===== src/rtl/usb_pkg.sv =====
// Shared USB definitions: PID codes, CRC16 constants,
// packetizer state encoding and the byte-serial CRC16 step.
package usb_pkg;

  localparam logic [7:0] PID_DATA0 = 8'hC3;
  localparam logic [7:0] PID_DATA1 = 8'h4B;
  localparam logic [7:0] PID_ACK   = 8'hD2;
  localparam logic [7:0] PID_NAK   = 8'h5A;

  localparam logic [15:0] CRC16_POLY = 16'hA001;
  localparam logic [15:0] CRC16_INIT = 16'hFFFF;

  typedef enum logic [2:0] {
    IDLE,
    FILL_RD,
    FILL_CAP,
    SEND_PID,
    SEND_DATA,
    SEND_CRC_L,
    SEND_CRC_H,
    WAIT_HS
  } pkt_state_e;

  // Reflected CRC16, LSB of the data byte first.
  function automatic logic [15:0] crc16_byte(
    input logic [15:0] c,
    input logic [7:0]  d
  );
    logic [15:0] r;
    r = c ^ {8'h00, d};
    for (int i = 0; i < 8; i++) begin
      if (r[0]) r = (r >> 1) ^ CRC16_POLY;
      else      r = r >> 1;
    end
    return r;
  endfunction

endpackage


===== src/rtl/usb_crc16.sv =====
// Byte-serial USB CRC16 accumulator.
// init reloads the seed and wins over en.
module usb_crc16
  import usb_pkg::*;
(
  input  logic        clk,
  input  logic        rst,
  input  logic        init,
  input  logic        en,
  input  logic [7:0]  data,
  output logic [15:0] crc
);

  logic [15:0] crc_nxt;

  always_comb begin
    crc_nxt = crc16_byte(crc, data);
  end

  always_ff @(posedge clk or negedge rst) begin
    if (!rst) begin
      crc <= CRC16_INIT;
    end else if (init) begin
      crc <= CRC16_INIT;
    end else if (en) begin
      crc <= crc_nxt;
    end
  end

endmodule


===== src/rtl/usb_in_packetizer.sv =====
// Bulk IN endpoint packetizer: fills a retry buffer from the
// byte queue and answers IN tokens with NAK or a DATAx packet.
module usb_in_packetizer
  import usb_pkg::*;
#(
  parameter int MAX_PKT = 64,
  parameter bit ZLP_EN  = 1'b1
) (
  input  logic       clk,
  input  logic       rst,
  input  logic       q_empty,
  input  logic [7:0] q_data,
  output logic       q_rd,
  input  logic       in_token,
  output logic       nak,
  output logic       tx_valid,
  output logic [7:0] tx_data,
  output logic       tx_last,
  input  logic       tx_ready,
  input  logic       ack_rcvd,
  input  logic       hs_timeout,
  output logic       busy
);

  localparam int AW =
    (MAX_PKT > 1) ? $clog2(MAX_PKT) : 1;
  localparam logic [6:0] MAX_CNT = 7'(MAX_PKT);

  pkt_state_e  state;
  pkt_state_e  state_nxt;

  logic [6:0]  buf_cnt;
  logic [6:0]  len;
  logic [6:0]  idx;
  logic        toggle;
  logic        locked;
  logic        zlp_owed;
  logic        pending_tok;

  logic [7:0]  buf_mem [MAX_PKT];
  logic [15:0] crc;

  logic        tok;
  logic        nak_cond;
  logic        can_fill;
  logic        crc_init;
  logic        crc_en;

  usb_crc16 u_crc (
    .clk  (clk),
    .rst  (rst),
    .init (crc_init),
    .en   (crc_en),
    .data (tx_data),
    .crc  (crc)
  );

  always_comb begin
    tok       = in_token | pending_tok;
    nak_cond  = (buf_cnt == 7'd0) && !zlp_owed
              && !locked;
    can_fill  = !locked && !q_empty
              && (buf_cnt < MAX_CNT);
    state_nxt = state;
    tx_valid  = 1'b0;
    tx_last   = 1'b0;
    tx_data   = 8'h00;
    crc_init  = 1'b0;
    crc_en    = 1'b0;
    busy      = (state != IDLE);
    unique case (state)
      IDLE: begin
        if (tok) begin
          if (!nak_cond) state_nxt = SEND_PID;
        end else if (can_fill) begin
          state_nxt = FILL_RD;
        end
      end
      FILL_RD:  state_nxt = FILL_CAP;
      FILL_CAP: state_nxt = IDLE;
      SEND_PID: begin
        tx_valid = 1'b1;
        tx_data  = toggle ? PID_DATA1 : PID_DATA0;
        crc_init = 1'b1;
        if (tx_ready) begin
          if (len == 7'd0) state_nxt = SEND_CRC_L;
          else             state_nxt = SEND_DATA;
        end
      end
      SEND_DATA: begin
        tx_valid = 1'b1;
        tx_data  = buf_mem[idx[AW-1:0]];
        crc_en   = tx_ready;
        if (tx_ready && (idx == len - 7'd1))
          state_nxt = SEND_CRC_L;
      end
      SEND_CRC_L: begin
        tx_valid = 1'b1;
        tx_data  = ~crc[7:0];
        if (tx_ready) state_nxt = SEND_CRC_H;
      end
      SEND_CRC_H: begin
        tx_valid = 1'b1;
        tx_last  = 1'b1;
        tx_data  = ~crc[15:8];
        if (tx_ready) state_nxt = WAIT_HS;
      end
      WAIT_HS: begin
        if (ack_rcvd || hs_timeout)
          state_nxt = IDLE;
      end
    endcase
  end

  always_ff @(posedge clk or negedge rst) begin
    if (!rst) begin
      state       <= IDLE;
      buf_cnt     <= 7'd0;
      len         <= 7'd0;
      idx         <= 7'd0;
      toggle      <= 1'b0;
      locked      <= 1'b0;
      zlp_owed    <= 1'b0;
      pending_tok <= 1'b0;
      q_rd        <= 1'b0;
      nak         <= 1'b0;
    end else begin
      state <= state_nxt;
      q_rd  <= (state_nxt == FILL_RD);
      nak   <= (state == IDLE) && tok && nak_cond;
      unique case (state)
        IDLE: begin
          if (tok) begin
            pending_tok <= 1'b0;
            if (!nak_cond) begin
              locked <= 1'b1;
              len    <= buf_cnt;
            end
          end
        end
        FILL_RD: begin
          if (in_token) pending_tok <= 1'b1;
        end
        FILL_CAP: begin
          if (in_token) pending_tok <= 1'b1;
          if (buf_cnt < MAX_CNT)
            buf_cnt <= buf_cnt + 7'd1;
        end
        SEND_PID: idx <= 7'd0;
        SEND_DATA: begin
          if (tx_ready) idx <= idx + 7'd1;
        end
        WAIT_HS: begin
          // Timeout keeps everything for a retransmit.
          if (ack_rcvd) begin
            toggle   <= ~toggle;
            buf_cnt  <= 7'd0;
            locked   <= 1'b0;
            zlp_owed <= ZLP_EN && (len == MAX_CNT)
                        && q_empty;
          end
        end
        default: ;
      endcase
    end
  end

  always_ff @(posedge clk) begin
    if ((state == FILL_CAP) && (buf_cnt < MAX_CNT))
      buf_mem[buf_cnt[AW-1:0]] <= q_data;
  end

endmodule


===== config.mk =====
export PLATFORM = ihp-sg13g2
export DESIGN_NAME = usb_in_packetizer
export DESIGN_NICKNAME = d
export VERILOG_FILES = /design/src/rtl/usb_pkg.sv /design/src/rtl/usb_crc16.sv /design/src/rtl/usb_in_packetizer.sv
export SDC_FILE = /design/constraint.sdc
export NUM_CORES = 1
export LEC_CHECK = 0
export BUFFER_PORTS_ARGS = -buffer_cell sg13g2_buf_2
export CORE_ASPECT_RATIO = 0.6
export CORE_UTILIZATION = 42
export CTS_CLUSTER_DIAMETER = 200
export DETAILED_ROUTE_END_ITERATION = 6
export PLACE_DENSITY_LB_ADDON = 0.12
export SYNTH_ARGS = -nofsm -noshare
export SYNTH_HDL_FRONTEND = slang
export SYNTH_HIERARCHICAL = 1
export SYNTH_SLANG_ARGS = --single-unit
export TNS_END_PERCENT = 100

===== constraint.sdc =====
create_clock -name clk -period 4.4 [get_ports clk]
set_input_delay 0.66 -clock clk [delete_from_list [all_inputs] [get_ports clk]]
set_output_delay 0.66 -clock clk [all_outputs]
set_load 0.1 [all_outputs]

; ---- Word-level counts from Yosys, hierarchy flattened
; Memory sizes are Yosys's and may differ from the RTL's.
; Index checks and enable logic that the tools add are counted.
; Widths: inputs -> output; s select.
[totals]
input_bits = 15
regBits = 46
mem_count = 1
output_inout_bits = 13
wordCells = 116
mem_bits_rw = 512
[classes]
reduce_logical = 30
n_lt_le_gt_ge = 1
muxes = 40
n_addsub = 3
n_bitwise = 14
eq_ne = 16
[mem_list]
columns = memory, words, word_bits, read_ports, rd_clocked_by_memory_dff, write_ports, line_no
row1 = buf_mem, 64, 8, 1, 0, 1, usb_in_packetizer.sv:40  ; logic [7:0] buf_mem [MAX_PKT];
[op_table]
columns = cell, n
row1 = $mux 16, 10
row2 = $pmux 8 s4, 1
row3 = $pmux 7 s2, 2
row4 = $mux 3, 8
row5 = $not 2->3, 8
row6 = $pmux 3 s8, 1
row7 = $mux 7, 3
row8 = $not 8->8, 2
row9 = $xor 16x8->16, 1
row10 = $add 7x1->7 const B, 2
row11 = $logic_not 7->1, 2
row12 = $eq 3x3->1 const B, 4
row13 = $mux 1, 12
row14 = $ne 2x2->1 const B, 5
row15 = $reduce_bool 2->1, 5
row16 = $logic_and 1x1->1, 9
row17 = $reduce_and 3->1, 3
row18 = $mux 8, 1
row19 = $eq 7x7->1, 1
row20 = $eq 7x7->1 const B, 1
row21 = $lt 7x7->1 const B, 1
row22 = $sub 7x1->7 const B, 1
row23 = $eq 3x1->1 const B, 2
row24 = $eq 3x2->1 const B, 2
row25 = other kinds (12), 17

; ---- Longest topological paths before layout
; Gate-level depths: netlist of run 1.
[logic_depth]
word_depth = 21
mapped_depth = 15
ltp_nobuf = 12

; ---- Hierarchy
; Netlist of run 1, hierarchy kept.
[modules_own_cells]
columns = module, seq_area_each_um2, n_inst, area_each_um2, cells_each
row1 = usb_in_packetizer, 26551.9, 1, 47904.5, 1846
row2 = usb_crc16, 783.8, 1, 1652.9, 111

; ---- Worst setup path after synthesis of run 1
; OpenSTA, ideal clock, no wires.
[synth_timing]
path_type = reg2reg
start = register idx[0]
end = register u_crc.crc[0]
n_path_buf = 3
setup_ps = 120
t_arrival_ps = 3047
period_less_slack_ps = 3168
required_ps = 4280
path_slack_ps = 1232
path_stages_with_launch = 14
path_cell_list = dfrbpq_1 buf_2 buf_4 buf_4 mux4_1 mux4_1 nand2_1 nand4_1 xnor2_1 xnor2_1 xnor2_1 xnor2_1 or4_2 nand3_1
[synth_via]
elab_chain_len = 14
elab_cells_between_ends = 20
cone_classes = mux: 11 / bitwise: 8 / memory: 1
[synth_lines]
columns = item, line_no
row1 = from (decl), usb_in_packetizer.sv:34  ; logic [6:0] idx;
row2 = from (signal assigned), usb_in_packetizer.sv:151  ; if (tx_ready) idx <= idx + 7'd1;
row3 = $mem_v2 64x8 *, --
row4 = $pmux 8 s4 *, usb_in_packetizer.sv:71  ; unique case (state)
row5 = via tx_data[3], usb_in_packetizer.sv:17  ; output logic [7:0] tx_data,
row6 = $xor 16x8->16 *, usb_pkg.sv:30  ; r = c ^ {8'h00, d};
row7 = $mux 16 * (2 in series), usb_pkg.sv:32  ; if (r[0]) r = (r >> 1) ^ CRC16_POLY;
row8 = $not 2->3 (no source line), --
row9 = $mux 16 * (6 in series), usb_pkg.sv:32
row10 = $mux 16 *, usb_crc16.sv:25  ; end else if (en) begin
row11 = $mux 16 *, usb_crc16.sv:23  ; end else if (init) begin
row12 = to (signal assigned), usb_crc16.sv:26  ; crc <= crc_nxt;
row13 = to (decl), usb_crc16.sv:11  ; output logic [15:0] crc
; Mark *: on every way through the listed nets, which the timed path passes. The rest lies on a longest branch. The select of a mux whose other input is x is not followed.
; A chain may end at the register's enable or synchronous reset.

; ---- Worst setup path in the final report of run 1
[layout_timing]
start = register idx[0]
end = output port tx_data[1]
[layout_via]
elab_chain_len = 2
[layout_lines]
columns = item, line_no
row1 = $mem_v2 64x8, --
row2 = $pmux 8 s4, usb_in_packetizer.sv:71
row3 = to (decl), usb_in_packetizer.sv:17
; Every way passes these cells.

==> results of run 1 <==
-- synth_stat cells (all sizes together) (27+ instances only) --
cell	n	area share, %
a21oi	28	0.51
a22oi	30	0.66
buf	223	5.6
dfrbpq	558	55
inv	37	0.41
mux2	542	20
mux4	131	10
nand2	74	1.2
nand3	29	0.53
nor2	114	1.8
o21ai	45	0.82
xnor2	27	0.79
-- layout by cell type, fill, tap and decap left out, types with 15 or more instances in the layout --
master / instances
nand2b_1: 15
buf_16: 97
a22oi_1: 30
nor2_1: 98
xnor2_1: 27
a21oi_1: 28
dfrbpq_1: 558
inv_1: 35
o21ai_1: 45
buf_2: 32
nand2_1: 63
buf_1: 169
mux4_1: 131
nand3_1: 29
nor2_2: 16
mux2_1: 542
nor3_1: 20
tiehi: 512
-- sequential cells by signal (all words and copies together), names as in the netlist, 3 cells and up --
| signal | cells |
|---|---|
| state | 3 |
| buf_mem | 512 |
| len | 7 |
| idx | 7 |
| u_crc/crc | 16 |
| buf_cnt | 7 |
-- layout make-up --
| class | count | area [um^2] | share of cell area [%] |
|---|---|---|---|
| Tie cell | 512 | 3716 | 6.588 |
| Timing Repair Buffer | 201 | 1517 | 2.689 |
| Clock buffer | 97 | 4400 | 7.801 |
| Sequential cell | 558 | 27340 | 48.47 |
| Inverter | 37 | 205.0 | 0.3635 |
| Clock inverter | 1 | 7.258 | 0.01287 |
| Multi-Input combinational cell | 1138 | 19220 | 34.08 |
-- worst max path at each step --
stage,slack [ns],end,cells past startpoint,startpoint
final,0.97,tx_data[1],9,idx[0]
after global placement,1.19,u_crc/crc[0],13,idx[0]
after global routing,0.64,tx_data[5],8,idx[0]
after detailed placement,1.09,u_crc/crc[0],13,idx[0]
after floorplan,1.23,u_crc/crc[0],13,idx[0]
after CTS,0.80,tx_data[5],8,idx[0]
-- metal layers --
layer   up-vias  wire, um  track usage [%]
Metal1     8221         -                -
Metal2     7495     44640            18.03
Metal3      160     56650            18.62
Metal4        4       990                0
Metal5        -        16                0
-- power breakdown --
group / internal (mW) / switching (mW)
logic: 1.79 / 1.70
clock network: 3.20 / 1.62
registers: 8.28 / 0.427
total: 13.3 / 3.74
-- critical path: cells and delay by family (launching register included) --
family	cells	cell delay (ns)
and+or+nand+nor	4	0.55
muxes	2	0.43
DFF	1	0.39
buffers and inverters	3	1.06
-- kinds of logic (layout without fill, tap and decap cells) --
kind of cell / Yosys count / in the layout / synth area share (%)
compound gates: 110 / 110 / 2.187
xor+xnor: 33 / 33 / 0.9666
buf+inv: 260 / 336 / 6.041
flops: 558 / 558 / 55.16
mux: 673 / 673 / 29.92
other cells: 1 / 512 / 0.01464
simple gates: 322 / 322 / 5.715
==> key figures, run 1 <==
Die
  • Initial Utilization: a little over two fifths
  • N_taps: 0
  • Die extent in y: 301.1 um
  • Core area: 117200 um^2
  • Die ar.: about 140000 um^2
  • Total I/O pin count: 28
  • Row Count: 70
  • Die X: 478.5 um

Placement
  • # placed instances: 2446
  • Place WS: about 1.1 ns
  • # port buffers: 27
  • Dpl hpwl: between 70 and 80 mm
  • Placed instance area: 52000 um^2
  • RD Place Congestion: slightly below 0.5

Setup path
  • Arrival time worst endpoint: approximately 2.8 ns
  • Worst-path maximum fanout: 8
  • Crit start category: flip-flop
  • Crit-path slowest cell: buf_1
  • Req. time, crit path: about 3.7 ns
  • CP peak stage delay: between 0.4 and 0.5 ns
  • Worst Setup End Kind: output pin
  • Worst R2R End: u_crc/crc[0]
  • Crit Path Class: flip-flop to output pin
  • CP Cell Sequence: buf_1 -> buf_1 -> mux4_1 -> mux2_1 -> nor3_1 -> nor3_1 -> nand4_1 -> nand2_1 -> buf_2
  • Worst reg2reg startpoint: idx[0]
  • R2R Setup Slk: around 1.2 ns
  • Reg2reg path depth: 13

Global routing
  • Grt total ovfl: 0
  • Number of global-route vias before repair: about 18000
  • First-pass GRT wire length: around 150 mm
  • Antenna violations before repair: 0
  • Largest net degree at the start of global routing: 17
  • GRT Overall Usage: a little under a tenth

CTS
  • TritonCTS Sinks: ~560
  • TritonCTS buffer count: between 80 and 90
  • Clock buffer depth: 3
  • Clk Latency, worst-skew pair: roughly 0.34 ns
  • Count of hold-fix buffers inserted at cts: 0
  • Post-CTS setup buffer count: 0
  • Post-cts resize count: 0
  • Reg clk slew, reported paths: around 0.030 ns
  • Clock root buffer: buf_16
  • CTS tree: built
  • Htree depth: 4

Timing
  • Final Worst Setup Slack: just under 1 ns
  • Fmax: 0.2913 GHz
  • Final hold vios: 0
  • Fin. max-slew vios: 0
  • Setup repair after global routing missed its margin: no
  • Tmin final: about 3.4 ns
  • Setup TNS: 0 ns
  • Max transition margin: about 65%
  • Layout Skew: 0.01429 ns
  • Least-Margin Pin Slew: roughly 0.88 ns
  • Hold Slack: about 0.3 ns
  • Max-fanout violation count: 1
  • Final setup violation count: 0
  • Period utilization: about four fifths

Hold path
  • Hold Path Sink: u_crc/crc[1]
  • Hold Startpoint: u_crc/crc[9]
  • Worst Hold Depth: 2
  • Min-delay worst type: flip-flop to flip-flop

Routing
  • Vias per cell: 6.242
  • Final ANT Viol Nets: 0
  • Drt total wl: about 100 mm
  • First-pass DRT Iterations: 4
  • Overall via count from detail_route: about 16000
  • DR WL/cell: 40.21 um
  • DR DRC count: 0
  • DRT iter0 DRCs: around 560

Synth
  • Seq cells post-synth: about 560
  • Post-synthesis cell type count: 38
  • Register area share after synthesis: 55.16%
  • Mapped Area: between 40000 and 50000 um^2
  • Mapped Cells: between 1500 and 2000
  • Warnings from Yosys: 4
  • Most used DFF post-synth: dfrbpq_1
  • Syn Area/Cell: around 25 um^2

Cells and area
  • Finished Cell Area: ~56000 um^2
  • ANT cells: 0
  • Fin cells: 2544
  • Synth-to-Final Area Change: 13.81%
  • Nets@finish: between 2000 and 3000
  • Final core utilization: between 40% and 50%
  • Share of layout cells above drive strength 1: under 10%
  • Fillers: ~6300

Flow run
  • Max_cap viols: 0

Power and ir drop
  • P_leak: ~4200 nW
  • Power Density: between 300 and 400 nW/um^2
  • Worst VDD drop: slightly below 6000 uV
  • Total chip power: ~17 mW

Status
  • Status: finished with violations
  • Violated checks: fanout limit
(Power assumes the default switching activity.)
==> inputs of run 2 (changes only) <==
==> constraint.sdc (replaced) <==
create_clock -name clk -period 3.2 [get_ports clk]
set_input_delay 0.48 -clock clk [delete_from_list [all_inputs] [get_ports clk]]
set_output_delay 0.48 -clock clk [all_outputs]
set_load 0.1 [all_outputs]
==> run 2 against run 1 <==
  * The run still ends with fanout limit unresolved
  * Worst hold slack about the same
  * Worst setup slack worse by 0.67 ns
  * Largest power group unchanged
  * Clock skew down 0.0033 ns
  * Sequential share of layout area down 0.73 points
  * Routed wire length up 1.2%
  * Design area up 1.5%
  * Sequential cell count unchanged
  * Combinational power up 44%
  * First-iteration DRC count up 19%
  * Register-to-register slack worse by 0.77 ns
==> key figures, run 2 (synthesized netlist as in run 1, its figures left out) <==
CTS
  • Htree depth: 4 (unchanged)
  • Count of hold-fix buffers inserted at cts: 0 (unchanged)
  • Reg clk slew, reported paths: 0.02 ns (about the same)
  • Clock buffer depth: 3 (unchanged)
  • TritonCTS buffer count: 87 (unchanged)
  • Clk Latency, worst-skew pair: 0.34 ns (about the same)
  • Clock root buffer: buf_16
  • TritonCTS Sinks: 558 (unchanged)
  • CTS tree: built

Global routing
  • First-pass GRT wire length: 149.5 mm (+1.1%)
  • Largest net degree at the start of global routing: 17 (unchanged)
  • Grt total ovfl: 0 (unchanged)
  • GRT Overall Usage: 9.334% (+0.11 points)
  • Antenna violations before repair: 0 (unchanged)
  • Number of global-route vias before repair: 18090 (+2.4%)

Cells and area
  • Largest register FFs: 512 (unchanged)
  • Most frequent cells in the layout: dfrbpq_1 (557), mux2_1 (542), tiehi (512)
  • Nets@finish: 2613 (+2.5%)
  • Synth-to-Final Area Change: 15.57%
  • ANT cells: 0 (unchanged)
  • Finished Cell Area: 57270 um^2 (+1.5%)
  • Final core utilization: 48.86% (+0.74 points)
  • Commonest non-fill, non-tap cell in the layout: dfrbpq_1
  • Share of layout cells above drive strength 1: 7.863% (+1.3 points)

Die
  • Die ar.: 144100 um^2 (unchanged)
  • Die extent in y: 301.1 um (unchanged)
  • Row Count: 70 (unchanged)
  • Core area: 117200 um^2 (unchanged)
  • Initial Utilization: 42.28% (unchanged)
  • N_taps: 0 (unchanged)
  • Total I/O pin count: 28 (unchanged)
  • Die X: 478.5 um (unchanged)

Setup path
  • Worst Setup End Kind: output pin
  • Crit Path Class: flip-flop to output pin
  • Worst-path maximum fanout: 6 (-2)
  • Crit start category: flip-flop
  • Req. time, crit path: 2.72 ns (-1.02 ns)
  • Arrival time worst endpoint: 2.42 ns (-0.35 ns)

Timing
  • Setup TNS: 0 ns (unchanged)
  • Fmax: about 0.34 GHz
  • Max-fanout violation count: 1 (unchanged)
  • Layout Skew: 0.01100 ns (-0.003293 ns)
  • Least-Margin Pin Slew: 0.7602 ns (-0.1231 ns)
  • Fin. max-slew vios: 0 (unchanged)
  • Period utilization: 90.65%
  • Final hold vios: 0 (unchanged)
  • Setup repair after global routing missed its margin: no
  • Max transition margin: 69.68% (+4.9 points)
  • Tmin final: approximately 2.9 ns
  • Final setup violation count: 0 (unchanged)

Placement
  • RD Place Congestion: 0.4750 (-1.6%)
  • # port buffers: 27 (unchanged)
  • Dpl hpwl: 78.67 mm (+1.1%)
  • Placed instance area: 52860 um^2 (+1.7%)

Power and ir drop
  • Worst VDD drop: 7228 uV (+21%)
  • Power Density: 412.7 nW/um^2 (+37%)
  • P_leak: 4144 nW (-0.64%)

Routing
  • Overall via count from detail_route: 16130 (+1.6%)
  • First-pass DRT Iterations: 4 (unchanged)
  • DR WL/cell: 39.72 um (-1.2%)
  • DR DRC count: 0 (unchanged)
  • Drt total wl: 103.5 mm (+1.2%)
  • DRT iter0 DRCs: 671 (+19%)
  • Final ANT Viol Nets: 0 (unchanged)
  • Vias per cell: 6.187 (-0.89%)

Hold path
  • Min-delay worst type: flip-flop to flip-flop

Status
  • Violated checks: fanout limit
  • Status: finished with violations

Flow run
  • Max_cap viols: 0 (unchanged)
run 2: layout make-up:
cell class	count	area (um^2)
clock inverter	1	7.258
timing repair buffer	264	2386
clock buffer	97	4400
multi-input combinational	1138	19220
tie	512	3716
sequential	558	27340
inverter	37	205.0
fill	6239	59960
run 2: path summary, 6_finish.rpt:
| check | start | endpoint | slack, ns | depth (start not counted) |
|---|---|---|---|---|
| worst min-delay path | toggle | toggle | 0.29 | 1 |
| max in group asynchronous | rst | idx[0] | 2.21 | 3 |
| worst min register to register | toggle | toggle | 0.29 | 1 |
| worst max-delay path | idx[0] | tx_data[5] | 0.30 | 9 |
| worst max register to register | idx[2] | u_crc/crc[0] | 0.39 | 15 |
| min in group asynchronous | rst | len[3] | 0.40 | 1 |
run 2: what timing repair did:
action / CTS / global route
resized for setup: 0 / 3
endpoints found under the hold margin: 0 / 0
setup endpoints to repair: 0 / 3
setup buffers: 0 / 0
run 2: critical path, stage by stage, from the launching register on:
cell and delay [ns]:
dfrbpq_1 0.34, buf_4 0.22, buf_1 0.26, mux4_1 0.29
a22oi_1 0.21, nand2_1 0.09, a22oi_1 0.13, nand3_1 0.17
buf_1 0.15, buf_2 0.21
run 2: per-stage QoR:
stage / total power [mW] / instances / setup WS (ns) / hold WS [ns]
finish: 23.64 / 2607 / 0.2993 / 0.2943
global route: 24.36 / 2607 / 0.007148 / 0.3023
CTS: 23.65 / 2607 / 0.03413 / 0.2922
detailed placement: 17.02 / 2509 / 0.3308 / 0.2841
global placement: 16.97 / 2509 / 0.3336 / 0.2838
floorplan: 15.64 / 2468 / 0.03249 / 0.2712
run 2: power breakdown:
group	total, mW	switching, mW	internal (mW)
logic	5.04	2.38	2.65
registers	12.0	0.582	11.4
clock network	6.64	2.23	4.40
run 2: layer usage:
layer | global-route usage (%) | vias up | routed length [um]
Metal5 | 0.03528 | - | 106
Metal4 | 0.1761 | 2 | 1418
Metal3 | 18.90 | 200 | 57280
Metal2 | 17.94 | 7571 | 44740
Metal1 | - | 8356 | -
==> inputs of run 3 (changes only) <==
--- a/config.mk
+++ b/config.mk
@@ -8,11 +8,11 @@
 export BUFFER_PORTS_ARGS = -buffer_cell sg13g2_buf_2
 export CORE_ASPECT_RATIO = 0.6
 export CORE_UTILIZATION = 42
+export CTS_BUF_LIST = sg13g2_buf_8 sg13g2_buf_16
 export CTS_CLUSTER_DIAMETER = 200
 export DETAILED_ROUTE_END_ITERATION = 6
 export PLACE_DENSITY_LB_ADDON = 0.12
 export SYNTH_ARGS = -nofsm -noshare
 export SYNTH_HDL_FRONTEND = slang
-export SYNTH_HIERARCHICAL = 1
 export SYNTH_SLANG_ARGS = --single-unit
 export TNS_END_PERCENT = 100
==> run 3 against run 2 <==
  * The flow still finishes with violations (fanout limit)
  * Sequential power about the same
  * Sequential share of layout area decreased by 0.57 points
  * Design area increased by 1.2%
  * Critical path type unchanged
  * Largest cell class unchanged
==> key figures, run 3 <==
Cells and area
  • Most frequent cells in the layout: mux2_1 (571), dfrbpq_1 (557), tiehi (512)
  • Synth-to-Final Area Change: 16.34%
  • Largest register FFs: 512 (unchanged)
  • Commonest non-fill, non-tap cell in the layout: mux2_1
  • Finished Cell Area: 57970 um^2 (+1.2%)
  • Fin cells: 2698 (+3.5%)
  • ANT cells: 0 (unchanged)
  • Share of layout cells above drive strength 1: 7.265% (-0.60 points)
  • Nets@finish: 2704 (+3.5%)

Setup path
  • Crit start category: flip-flop
  • Crit Path Class: flip-flop to output pin
  • Req. time, crit path: 2.72 ns (about the same)
  • CP peak stage delay: 0.28 ns (-0.06 ns)
  • Arrival time worst endpoint: 2.49 ns (+0.07 ns)
  • CP Cell Sequence: buf_8 -> buf_4 -> buf_2 -> mux2_1 -> nor2_1 -> nor4_1 -> nor4_1 -> nor4_1 -> a22oi_1 -> buf_2 -> o21ai_1 -> buf_16
  • Worst Setup End Kind: output pin
  • Crit-path slowest cell: dfrbpq_2
  • CP dominant cell by count: nor4_1
  • Worst-path maximum fanout: 8 (+2)

Flow run
  • Max_cap viols: 0 (unchanged)

CTS
  • Reg clk slew, reported paths: 0.03 ns (about the same)
  • CTS tree: built
  • Clk Latency, worst-skew pair: 0.34 ns (about the same)
  • Clock root buffer: buf_16
  • Count of hold-fix buffers inserted at cts: 0 (unchanged)
  • Clock buffer depth: 3 (unchanged)
  • Htree depth: 4 (unchanged)
  • TritonCTS Sinks: 558 (unchanged)
  • TritonCTS buffer count: 87 (unchanged)

Synth
  • Count leader, synth: mux2_1
  • Top cell type's share of synthesized area: 54.86% (-0.30 points)
  • Seq cells post-synth: 558 (unchanged)
  • Mapped Area: 49830 um^2 (+0.55%)
  • Syn Area/Cell: 24.55 um^2 (-3.1%)
  • Most used DFF post-synth: dfrbpq_1
  • Warnings from Yosys: 1 (-3)
  • Register area share after synthesis: 54.86% (-0.30 points)
  • Yosys top cell by area: dfrbpq_1
  • Top cells by area, synth: dfrbpq_1 (55%), mux2_1 (21%), mux4_1 (8.9%)
  • Post-synthesis cell type count: 37 (-2.6%)
  • Synth cell count leaders: mux2_1 (571), dfrbpq_1 (558), buf_1 (179), mux4_1 (117), nor2_1 (95)
  • Mapped Cells: 2030 (+3.7%)

Placement
  • Place WS: 0.2191 ns (-0.1117 ns)
  • # port buffers: 27 (unchanged)
  • # placed instances: 2597 (+3.5%)
  • RD Place Congestion: 0.4767 (+0.36%)
  • Placed instance area: 53540 um^2 (+1.3%)
  • Dpl hpwl: 84.65 mm (+7.6%)

Die
  • Initial Utilization: 42.41% (+0.14 points)
  • Core area: 117500 um^2 (+0.22%)
  • Die X: 479.7 um (+0.25%)
  • Die ar.: 144800 um^2 (+0.49%)
  • Row Count: 70 (unchanged)
  • N_taps: 0 (unchanged)
  • Total I/O pin count: 28 (unchanged)
  • Die extent in y: 301.8 um (+0.24%)

Routing
  • Drt total wl: 110.6 mm (+6.8%)
  • DR WL/cell: 41.00 um (+3.2%)
  • Vias per cell: 6.257 (+1.1%)
  • DR DRC count: 0 (unchanged)
  • DRT iter0 DRCs: 675 (+0.60%)
  • Final ANT Viol Nets: 0 (unchanged)
  • First-pass DRT Iterations: 5 (+1)
  • Overall via count from detail_route: 16880 (+4.7%)

Hold path
  • Min-delay worst type: input pin to flip-flop

Timing
  • Max transition margin: 74.01% (+4.3 points)
  • Final Worst Setup Slack: 0.2319 ns (-0.06743 ns)
  • Least-Margin Pin Slew: 0.6517 ns (-0.1085 ns)
  • Fin. max-slew vios: 0 (unchanged)
  • Period utilization: 92.75% (+2.1 points)
  • Final hold vios: 0 (unchanged)
  • Fmax: 0.3369 GHz (-2.3%)
  • Setup repair after global routing missed its margin: no
  • Tmin final: 2.968 ns (+0.06743 ns)
  • Layout Skew: 0.01371 ns (+0.002720 ns)
  • Setup TNS: 0 ns (unchanged)
  • Final setup violation count: 0 (unchanged)
  • Max-fanout violation count: 1 (unchanged)

Power and ir drop
  • Power Density: 423.5 nW/um^2 (+2.6%)
  • P_leak: 4110 nW (-0.82%)
  • Total chip power: 24.55 mW (+3.9%)
  • Worst VDD drop: 19900 uV (+180%)

Global routing
  • Antenna violations before repair: 0 (unchanged)
  • First-pass GRT wire length: 158.1 mm (+5.7%)
  • Largest net degree at the start of global routing: 17 (unchanged)
  • GRT Overall Usage: 9.900% (+0.57 points)
  • Number of global-route vias before repair: 18820 (+4.1%)
  • Grt total ovfl: 0 (unchanged)

Status
  • Status: finished with violations
  • Violated checks: fanout limit
run 3: layer usage:
| layer | up-vias | routed length, um | global-route usage, % |
|---|---|---|---|
| Metal5 | - | 658 | 0.1759 |
| Metal4 | 23 | 1759 | 0.2072 |
| Metal3 | 264 | 60660 | 19.80 |
| Metal2 | 7959 | 47540 | 19.16 |
| Metal1 | 8636 | - | - |
run 3: power breakdown:
| part | total (mW) | internal [mW] | switching [mW] |
|---|---|---|---|
| Clock | 6.64 | 4.40 | 2.24 |
| Sequential | 12.1 | 11.5 | 0.642 |
| Combinational | 5.81 | 3.04 | 2.77 |
| Total | 24.6 | 18.9 | 5.65 |
run 3: cells by family (layout without fill, tap and decap cells):
family | Yosys count | after routing | share of synthesized area (%)
multiplexers | 688 | 688 | 29.74
XOR/XNOR | 27 | 27 | 0.7865
AND/OR/NAND/NOR | 370 | 370 | 6.514
other | 1 | 512 | 0.01457
AO/OA/AOI/OAI | 124 | 124 | 2.493
buffers and inverters | 262 | 419 | 5.593
flip-flops | 558 | 558 | 54.86
run 3: final cells by class:
class / count / area (um^2)
Clock inverter: 1 / 7.258
Tie cell: 512 / 3716
Clock buffer: 97 / 4400
Multi-Input combinational cell: 1209 / 19700
Fill cell: 6303 / 59510
Timing Repair Buffer: 299 / 2685
Inverter: 22 / 125.2
Sequential cell: 558 / 27340
run 3: critical path, delay by kind of cell, from the launching register on:
family | cells | cell delay [ns]
and+or+nand+nor | 4 | 0.65
AOI/OAI and AO/OA | 2 | 0.25
muxes | 1 | 0.25
DFF | 1 | 0.28
buffers and inverters | 5 | 0.70
run 3: path summary, 6_finish.rpt:
path	start	end	slack [ns]	cells past startpoint
max in group asynchronous	rst	buf_cnt[3]	2.17	3
worst min-delay path	q_empty	q_rd	0.29	2
worst max-delay path	idx[1]	tx_data[4]	0.23	12
worst min register to register	pending_tok	pending_tok	0.30	2
worst max register to register	idx[2]	u_crc.crc[0]	0.30	13
min in group asynchronous	rst	q_rd	0.38	1
run 3: repair_timing:
| action | in CTS | in global routing |
|---|---|---|
| cloned | 0 | 0 |
| pin swaps | 1 | 1 |
| endpoints found under the setup margin | 1 | 5 |
| setup buffers | 1 | 2 |
| endpoints found under the hold margin | 0 | 0 |
| resized for setup | 0 | 1 |
run 3: per-stage QoR:
stage | utilization, % | hold slack [ns]
CTS | 49.33 | 0.2276
global placement | 45.57 | 0.2840
finish | 49.34 | 0.2932
detailed placement | 45.57 | 0.2874
floorplan | - | 0.2708
global route | 49.34 | 0.2239
